===== config.mk =====
export PLATFORM = ihp-sg13g2
export DESIGN_NAME = regfile_wb_arbiter
export DESIGN_NICKNAME = d
export VERILOG_FILES = /design/src/rtl/regfile_wb_pkg.sv /design/src/rtl/regfile_wb_arbiter_fifo.sv /design/src/rtl/regfile_wb_arbiter.sv
export SDC_FILE = /design/constraint.sdc
export NUM_CORES = 1
export LEC_CHECK = 0
export BUFFER_PORTS_ARGS = -buffer_cell sg13g2_buf_2
export CORE_MARGIN = 20
export CORE_UTILIZATION = 58
export CTS_BUF_LIST = sg13g2_buf_4 sg13g2_buf_8 sg13g2_buf_16
export CTS_CLUSTER_SIZE = 4
export DETAILED_ROUTE_END_ITERATION = 8
export PLACE_DENSITY = 0.85
export SETUP_SLACK_MARGIN = 0.2
export SYNTH_ARGS = -nofsm -noshare
export SYNTH_HDL_FRONTEND = slang
export SYNTH_SLANG_ARGS = --single-unit

===== constraint.sdc =====
create_clock -name clk -period 3.6 [get_ports clk]
set_clock_uncertainty 0.1 [all_clocks]
set_input_delay 0.54 -clock clk [delete_from_list [all_inputs] [get_ports clk]]
set_output_delay 0.54 -clock clk [all_outputs]
set_load 0.01 [all_outputs]

===== src/rtl/regfile_wb_pkg.sv =====
// Shared types and constants for the register-file writeback arbiter.
// The age comparison helper lives here so both sources agree on what "older" means.
package regfile_wb_pkg;

    localparam int ADDR_W   = 6;
    localparam int DATA_W   = 32;
    localparam int SEQ_W    = 4;
    localparam int WB_DEPTH = 2;

    typedef enum logic {
        SRC_ALU = 1'b0,
        SRC_MEM = 1'b1
    } src_e;

    typedef struct packed {
        logic [ADDR_W-1:0] addr;
        logic [DATA_W-1:0] data;
        logic [SEQ_W-1:0]  seq;
    } wb_entry_t;

    // a is older than b when b is ahead of a by less than half the stamp range.
    function automatic logic seq_older(input logic [SEQ_W-1:0] a, input logic [SEQ_W-1:0] b);
        logic [SEQ_W-1:0] diff;
        diff = b - a;
        return (diff != '0) && (diff[SEQ_W-1] == 1'b0);
    endfunction

endpackage


===== src/rtl/regfile_wb_arbiter_fifo.sv =====
// Small per-source writeback FIFO (module wb_src_fifo). Exposes the head entry plus
// every slot's valid/address so the top level can answer hazard queries.
module wb_src_fifo
    import regfile_wb_pkg::*;
#(
    parameter int DEPTH = WB_DEPTH
) (
    input  logic                              i_clk,
    input  logic                              i_reset,
    input  logic                              i_push,
    input  wb_entry_t                         i_push_entry,
    input  logic                              i_pop,
    output logic                              o_full,
    output logic                              o_head_valid,
    output wb_entry_t                         o_head,
    output logic [DEPTH-1:0]                  o_ent_valid,
    output logic [DEPTH-1:0][ADDR_W-1:0]      o_ent_addr
);

    localparam int PTR_W = (DEPTH > 1) ? $clog2(DEPTH) : 1;

    wb_entry_t          r_mem [DEPTH];
    logic [DEPTH-1:0]   r_valid;
    logic [PTR_W-1:0]   r_wr_ptr;
    logic [PTR_W-1:0]   r_rd_ptr;

    logic               w_do_push;
    logic               w_do_pop;

    // Push is refused when full even if a pop happens on the same edge.
    assign w_do_push    = i_push && !o_full;
    assign w_do_pop     = i_pop && o_head_valid;
    assign o_full       = &r_valid;
    assign o_head_valid = r_valid[r_rd_ptr];
    assign o_head       = r_mem[r_rd_ptr];

    always_comb begin
        o_ent_valid = r_valid;
        for (int i = 0; i < DEPTH; i++) begin
            o_ent_addr[i] = r_mem[i].addr;
        end
    end

    always_ff @(posedge i_clk) begin
        if (i_reset) begin
            r_valid  <= '0;
            r_wr_ptr <= '0;
            r_rd_ptr <= '0;
        end else begin
            if (w_do_pop) begin
                r_valid[r_rd_ptr] <= 1'b0;
                r_rd_ptr          <= r_rd_ptr + PTR_W'(1);
            end
            if (w_do_push) begin
                r_valid[r_wr_ptr] <= 1'b1;
                r_wr_ptr          <= r_wr_ptr + PTR_W'(1);
            end
        end
    end

    always_ff @(posedge i_clk) begin
        if (w_do_push) begin
            r_mem[r_wr_ptr] <= i_push_entry;
        end
    end

endmodule


===== src/rtl/regfile_wb_arbiter.sv =====
// Shares the register-file write port between ALU and load writebacks, one write per cycle,
// and flags reads whose register still has a write queued or in flight.
module regfile_wb_arbiter
    import regfile_wb_pkg::*;
#(
    parameter int DEPTH = WB_DEPTH
) (
    input  logic              clk,
    input  logic              reset,
    input  logic              alu_valid,
    output logic              alu_ready,
    input  logic [ADDR_W-1:0] alu_addr,
    input  logic [DATA_W-1:0] alu_data,
    input  logic              mem_valid,
    output logic              mem_ready,
    input  logic [ADDR_W-1:0] mem_addr,
    input  logic [DATA_W-1:0] mem_data,
    output logic              wr_en,
    output logic [ADDR_W-1:0] wr_addr,
    output logic [DATA_W-1:0] wr_data,
    input  logic [ADDR_W-1:0] rd_addr1,
    input  logic [ADDR_W-1:0] rd_addr2,
    output logic              hazard1,
    output logic              hazard2
);

    logic [SEQ_W-1:0]  r_seq;
    src_e              r_last_grant;
    logic              r_wr_en;
    logic [ADDR_W-1:0] r_wr_addr;
    logic [DATA_W-1:0] r_wr_data;

    logic                         w_alu_push, w_mem_push;
    logic                         w_alu_pop, w_mem_pop;
    logic                         w_alu_full, w_mem_full;
    logic                         w_alu_head_valid, w_mem_head_valid;
    wb_entry_t                    w_alu_head, w_mem_head;
    wb_entry_t                    w_alu_entry, w_mem_entry;
    logic [DEPTH-1:0]             w_alu_ent_valid, w_mem_ent_valid;
    logic [DEPTH-1:0][ADDR_W-1:0] w_alu_ent_addr, w_mem_ent_addr;

    logic      w_grant;
    logic      w_rr;
    src_e      w_win;
    wb_entry_t w_win_entry;
    logic      w_match1, w_match2;

    assign alu_ready  = !w_alu_full;
    assign mem_ready  = !w_mem_full;
    assign w_alu_push = alu_valid && !w_alu_full;
    assign w_mem_push = mem_valid && !w_mem_full;

    assign w_alu_entry = '{addr: alu_addr, data: alu_data, seq: r_seq};
    assign w_mem_entry = '{addr: mem_addr, data: mem_data, seq: r_seq};

    wb_src_fifo #(.DEPTH(DEPTH)) u_alu_fifo (
        .i_clk        (clk),
        .i_reset      (reset),
        .i_push       (w_alu_push),
        .i_push_entry (w_alu_entry),
        .i_pop        (w_alu_pop),
        .o_full       (w_alu_full),
        .o_head_valid (w_alu_head_valid),
        .o_head       (w_alu_head),
        .o_ent_valid  (w_alu_ent_valid),
        .o_ent_addr   (w_alu_ent_addr)
    );

    wb_src_fifo #(.DEPTH(DEPTH)) u_mem_fifo (
        .i_clk        (clk),
        .i_reset      (reset),
        .i_push       (w_mem_push),
        .i_push_entry (w_mem_entry),
        .i_pop        (w_mem_pop),
        .o_full       (w_mem_full),
        .o_head_valid (w_mem_head_valid),
        .o_head       (w_mem_head),
        .o_ent_valid  (w_mem_ent_valid),
        .o_ent_addr   (w_mem_ent_addr)
    );

    // Same-register heads go oldest-first; equal stamps mean MEM was accepted alongside, so MEM wins.
    always_comb begin
        w_grant = 1'b0;
        w_rr    = 1'b0;
        w_win   = SRC_ALU;
        if (w_alu_head_valid && w_mem_head_valid) begin
            w_grant = 1'b1;
            if ((w_alu_head.addr == w_mem_head.addr) && (w_alu_head.addr != '0)) begin
                w_win = seq_older(w_alu_head.seq, w_mem_head.seq) ? SRC_ALU : SRC_MEM;
            end else begin
                w_rr  = 1'b1;
                w_win = (r_last_grant == SRC_ALU) ? SRC_MEM : SRC_ALU;
            end
        end else if (w_alu_head_valid) begin
            w_grant = 1'b1;
            w_win   = SRC_ALU;
        end else if (w_mem_head_valid) begin
            w_grant = 1'b1;
            w_win   = SRC_MEM;
        end
    end

    assign w_win_entry = (w_win == SRC_MEM) ? w_mem_head : w_alu_head;
    assign w_alu_pop   = w_grant && (w_win == SRC_ALU);
    assign w_mem_pop   = w_grant && (w_win == SRC_MEM);

    always_ff @(posedge clk) begin
        if (reset) begin
            r_seq        <= '0;
            r_last_grant <= SRC_MEM;
            r_wr_en      <= 1'b0;
            r_wr_addr    <= '0;
            r_wr_data    <= '0;
        end else begin
            if (w_alu_push || w_mem_push) begin
                r_seq <= r_seq + SEQ_W'(1);
            end
            // Only a round-robin decision moves the fairness pointer.
            if (w_rr) begin
                r_last_grant <= w_win;
            end
            r_wr_en <= w_grant && (w_win_entry.addr != '0);
            if (w_grant) begin
                r_wr_addr <= w_win_entry.addr;
                r_wr_data <= w_win_entry.data;
            end
        end
    end

    assign wr_en   = r_wr_en;
    assign wr_addr = r_wr_addr;
    assign wr_data = r_wr_data;

    always_comb begin
        w_match1 = r_wr_en && (r_wr_addr == rd_addr1);
        w_match2 = r_wr_en && (r_wr_addr == rd_addr2);
        for (int i = 0; i < DEPTH; i++) begin
            if (w_alu_ent_valid[i] && (w_alu_ent_addr[i] == rd_addr1)) w_match1 = 1'b1;
            if (w_mem_ent_valid[i] && (w_mem_ent_addr[i] == rd_addr1)) w_match1 = 1'b1;
            if (w_alu_ent_valid[i] && (w_alu_ent_addr[i] == rd_addr2)) w_match2 = 1'b1;
            if (w_mem_ent_valid[i] && (w_mem_ent_addr[i] == rd_addr2)) w_match2 = 1'b1;
        end
    end

    assign hazard1 = (rd_addr1 != '0) && w_match1;
    assign hazard2 = (rd_addr2 != '0) && w_match2;

endmodule


==> flow_summary.json, run 1 <==
{
  "status": "complete, no violations",
  "slew-limit-headroom_pct": 85.1,
  "antenna_found_initial": 0,
  "grt_overflow": 0,
  "max_freq_ghz": 0.376,
  "syn_area_per_cell_um2": 19.6,
  "grt_pass1_wl_mm": 65.5,
  "cts_setup_buffers": 0,
  "clock-sinks": 222,
  "num_antenna_cells": 0,
  "synth.ff_latch_count": 222,
  "crit_path_max_fanout": 8,
  "post-route-drc-count": 0,
  "tap_cells": 0,
  "finalCriticalPeriod_ns": 2.66,
  "drt_iter0_markers": 554,
  "yosysMostFrequentCell": "dfrbpq_1",
  "finalWorstSetupSlack_ns": 0.941,
  "slew_violations": 0,
  "r2r_slack_ns": 0.94,
  "clk_path_buf_depth": 3,
  "yosysSeqAreaShare_pct": 51.1,
  "finalCritPeriodShare_pct": 73.9,
  "rows": 49,
  "peakVddDrop_v": 0.00549,
  "synth_cells": 1087,
  "finalSetupViolCount": 0,
  "drive_gt1_share_pct": 13.4,
  "wl_metal2_mm": 22.7,
  "finalSetupTns_ns": 0,
  "p_total_mw": 8.44,
  "netlist_area_mm2": 0.0213,
  "synthToLayoutAreaGrowth_pct": 24.7,
  "synthDistinctLibCells": 31,
  "grt_use_total_pct": 10.4,
  "crit_type": "reg2reg",
  "fp.dieW_um": 232,
  "startpoint_type": "register",
  "powerDensity_mw_per_mm2": 318,
  "grt_max_degree": 9,
  "core_area_mm2": 0.0354,
  "worstMarginPinSlew_ns": 0.375,
  "combinationalPowerShare_pct": 11.8,
  "wirelength_mm": 42.5,
  "switchingPower_mw": 1.61,
  "cap_violations": 0,
  "power_frac_seq_pct": 48.7,
  "p_clk_share_pct": 39.5,
  "fillers": 1421,
  "yosysTopAreaCell": "dfrbpq_1",
  "hp-class": "reg2reg",
  "p_int_mw": 6.82,
  "num_vias": 9000,
  "dp_hpwl_mm": 32.9,
  "cts.clk_slew.worst_paths_ns": 0.02,
  "grt_pass1_vias": 9179,
  "cts_resized": 0,
  "wl_metal4_mm": 1.73,
  "via_per_inst": 5.97,
  "cts_tree": "built",
  "ys_top_cells_by_count": "dfrbpq_1, mux2_1, buf_1",
  "root_buffer": "buf_8",
  "swShare_pct": 19.1,
  "crit_chain": "buf_1, buf_1, buf_1, mux2_1, or2_1, o21ai_1, a22oi_1, and3_1, buf_1, buf_1, buf_1, nor4_1, or3_1",
  "critPathArrivalTime_ns": 2.76,
  "hold_viol": 0,
  "crit_path_end_kind": "register",
  "gp_congestion": 0.543,
  "dp_worst_setup_slack_ns": 0.999,
  "p_leak_nw": 772,
  "crit_path_frequent_cell": "buf_1",
  "cts_buffers": 65,
  "io_pins": 135,
  "die_h_um": 232,
  "wl_per_cell_um": 28.2,
  "clk_latency_ns": 0.32,
  "synthTopCellsByArea": "dfrbpq_1, mux2_1, a21oi_1",
  "hold_buffers": 0,
  "ys.warnings.count": 1,
  "port_buffers": 134,
  "final_nets": 1600,
  "dr_wl_metal3_mm": 18.1,
  "fanout_violations": 0,
  "postRouteAntennaNets": 0,
  "rsz0062_at_grt": "no",
  "slowest_stage": "mux2_1",
  "htree_levels": 3,
  "ys.flop_type": "dfrbpq_1",
  "crit_required_ns": 3.70,
  "start_util_pct": 60.2,
  "synth_top_area_share_pct": 51.1,
  "die-area_mm2": 0.0536,
  "firstDrtPassIters": 5,
  "cp_slowest_stage_delay_ns": 0.25
}
## sequential cells by signal, summed over array words and instances (netlist names), named ones only
name,cells
u_alu_fifo.o_ent_valid,2
u_alu_fifo.r_mem,84
r_seq,4
u_mem_fifo.o_ent_valid,2
u_alu_fifo.r_rd_ptr,1
u_mem_fifo.r_wr_ptr,1
u_mem_fifo.r_mem,84
wr_addr,6
wr_data,32
wr_en,1
u_alu_fifo.r_wr_ptr,1
r_last_grant,1
u_mem_fifo.r_rd_ptr,1
## final cells by class
| cell class | count | area [um2] | area share, % |
|---|---|---|---|
| Multi-Input combinational cell | 752 | 9290 | 35.0 |
| Tie cell | 222 | 1610 | 6.07 |
| Inverter | 6 | 32.7 | 0.123 |
| Timing Repair Buffer | 239 | 1980 | 7.46 |
| Sequential cell | 222 | 10900 | 41.0 |
| Clock buffer | 65 | 2750 | 10.4 |
| Clock inverter | 1 | 7.26 | 0.0273 |
## path summary, 6_finish.rpt
kind / start / depth (start not counted) / end
hold / removal: u_alu_fifo.r_wr_ptr / 2 / u_alu_fifo.r_wr_ptr
setup / recovery: register / 13 / wr_data[10]
setup reg to reg: register / 13 / wr_data[10]
hold reg to reg: u_alu_fifo.r_wr_ptr / 2 / u_alu_fifo.r_wr_ptr
## critical path: cells and delay by family, from the launching register on
kind            cells  cell delay, ns
compound gates      2            0.27
mux                 1            0.25
flops               1            0.21
simple gates        4            0.63
buf+inv             6            1.06
## logic make-up after synthesis
logic type / synth area share (%)
buffers and inverters: 5.25
AND/OR/NAND/NOR: 15.4
multiplexers: 16.5
AO/OA/AOI/OAI: 6.89
other: 0.0341
XOR/XNOR: 4.77
flip-flops: 51.1
## per-stage QoR
stage          hold slack, ns  util [%]  instance area, um2  cells
6_report                0.210      75.0               26500   1507
5_1_grt                 0.220      75.0               26500   1507
4_1_cts                 0.213      75.0               26500   1507
3_5_place_dp            0.206      67.2               23800   1441
3_3_place_gp            0.203      67.2               23800   1441
2_1_floorplan           0.187         -               22900   1308
## per-layer routing
metal	share of wire, %	GRT usage [%]
Metal5	0.0047	0
Metal4	4.1	0.0729
Metal3	43	15.8
Metal2	53	26.9
## power by group through the flow
stage | clock network (mW) | logic, mW | registers [mW]
after global placement | 0 | 0.935 | 4.11
after global routing | 3.46 | 1.08 | 4.15
after floorplan | 0 | 0.761 | 4.03
after detailed placement | 0 | 0.965 | 4.13
after CTS | 3.35 | 0.982 | 4.11
final | 3.33 | 0.991 | 4.11
## placed cells by master, fill, tap and decap left out
master      n
buf_8       9
nand3_1    13
mux2_1    194
or3_1      32
dfrbpq_1  222
nand3b_1    2
buf_16     56
xor2_1     43
and2_1     38
buf_1     104
a21oi_1    79
or2_1       3
and3_1      5
a22oi_1     3
buf_2     135
nor2_1     50
o21ai_1    10
nor3_1      8
nor2b_1    49
inv_2       1
or4_1       4
xnor2_1    27
inv_1       6
nor4_2      1
a221oi_1   38
a21o_1      6
nand2b_1   38
nand4_1     8
nor4_1     48
tiehi     222
nand2_1    53
No activity file was read; power rests on OpenSTA's default activity.
==> inputs of run 2 (changes only) <==
clock period = 2.8 ns   (was 3.6 ns; I/O delays follow)
==> flow_summary.json, run 2 (synthesized netlist as in run 1, its figures left out) <==
{
  "p_leak_nw": 773,
  "num_antenna_cells": 0,
  "grt_pass1_vias": 9257,
  "num_vias": 9038,
  "startpoint_type": "register",
  "finalCritPeriodShare_pct": 83.1,
  "drt_iter0_markers": 574,
  "start_util_pct": 60.2,
  "crit_path_end_kind": "register",
  "critPathArrivalTime_ns": 2.43,
  "p_total_mw": 10.9,
  "max_freq_ghz": 0.430,
  "status": "complete, no violations",
  "clock-sinks": 222,
  "grt_max_degree": 9,
  "dp.cells": 1447,
  "port_buffers": 134,
  "dp_hpwl_mm": 33.0,
  "core_area_mm2": 0.0354,
  "cts.clk_slew.worst_paths_ns": 0.02,
  "worstMarginPinSlew_ns": 0.534,
  "crit_required_ns": 2.90,
  "powerDensity_mw_per_mm2": 408,
  "clk_latency_ns": 0.33,
  "rsz0062_at_grt": "no",
  "cts_resized": 0,
  "postRouteAntennaNets": 0,
  "rows": 49,
  "grt_overflow": 0,
  "die-area_mm2": 0.0536,
  "grt_pass1_wl_mm": 66.5,
  "drive_gt1_share_pct": 13.7,
  "fillers": 1397,
  "firstDrtPassIters": 5,
  "final_cell_mix": "dfrbpq_1, tiehi, mux2_1",
  "finalSetupViolCount": 0,
  "hold_viol": 0,
  "grt_use_total_pct": 10.5,
  "final_nets": 1606,
  "dp_worst_setup_slack_ns": 0.567,
  "slew_violations": 0,
  "cap_violations": 0,
  "slew-limit-headroom_pct": 78.7,
  "hold_buffers": 0,
  "antenna_found_initial": 0,
  "wl_per_cell_um": 28.4,
  "post-route-drc-count": 0,
  "tap_cells": 0,
  "hp-class": "in2reg",
  "fin_util_pct": 75.2,
  "synthToLayoutAreaGrowth_pct": 25.0,
  "finalWorstSetupSlack_ns": 0.472,
  "finalCriticalPeriod_ns": 2.33,
  "gp_congestion": 0.547,
  "htree_levels": 3,
  "fp.dieW_um": 232,
  "cts_setup_buffers": 0,
  "finalSetupTns_ns": 0,
  "fanout_violations": 0,
  "clk_path_buf_depth": 3,
  "cts_tree": "built",
  "root_buffer": "buf_8",
  "cts_buffers": 65,
  "place_area_mm2": 0.0239,
  "die_h_um": 232,
  "final_area_mm2": 0.0266,
  "worstHoldStart": "mem_data[31]",
  "io_pins": 135,
  "fin_cells": 1513,
  "wirelength_mm": 43.0,
  "crit_type": "reg2reg",
  "crit_path_max_fanout": 8,
  "via_per_inst": 5.97,
  "peakVddDrop_v": 0.00630,
  "whs_ns": 0.195
}
## run 2: changes by cell type in the layout (fill, tap and decap cells not counted)
cell and delta:
buf_2 +3, buf_4 +2, buf_1 +1
## run 2: per-layer routing
layer   wire length [um]  GRT usage, %  up-vias  part of all wire (%)
Metal1                 -             -     4641                     -
Metal3             17900          15.7      296                    42
Metal5                 0             0        -                     0
Metal2             23200          27.6     4101                    54
Metal4              1830             0        0                   4.3
## run 2: layout make-up
cell class / instances / area (um2) / share of cell area (%)
inverter: 6 / 32.7 / 0.123
clock inverter: 1 / 7.26 / 0.0273
sequential: 222 / 10900 / 40.9
multi-input combinational: 752 / 9290 / 34.9
timing repair buffer: 245 / 2040 / 7.68
clock buffer: 65 / 2750 / 10.3
tie: 222 / 1610 / 6.05
## run 2: final timing paths
path                                                 to  slack [ns]  cells past startpoint
worst max-delay path                         wr_data[5]        0.47                     10
worst min-delay path            u_mem_fifo.r_mem[0][35]        0.19                      2
worst max register to register               wr_data[5]        0.47                     10
worst min register to register  u_alu_fifo.r_mem[0][14]        0.21                      1
## run 2: critical path, stage by stage (launching register included)
cell	delay, ns
dfrbpq_1	0.24
buf_1	0.18
mux2_1	0.22
nor2b_1	0.15
nor4_1	0.10
nor4_2	0.20
nand3_1	0.33
buf_1	0.16
buf_1	0.16
a221oi_1	0.21
or3_1	0.15
## run 2: power breakdown
group	total [mW]	switching [mW]	internal [mW]
clock	4.30	1.19	3.11
combinational	1.28	0.606	0.673
sequential	5.28	0.288	4.99
total	10.9	2.09	8.78
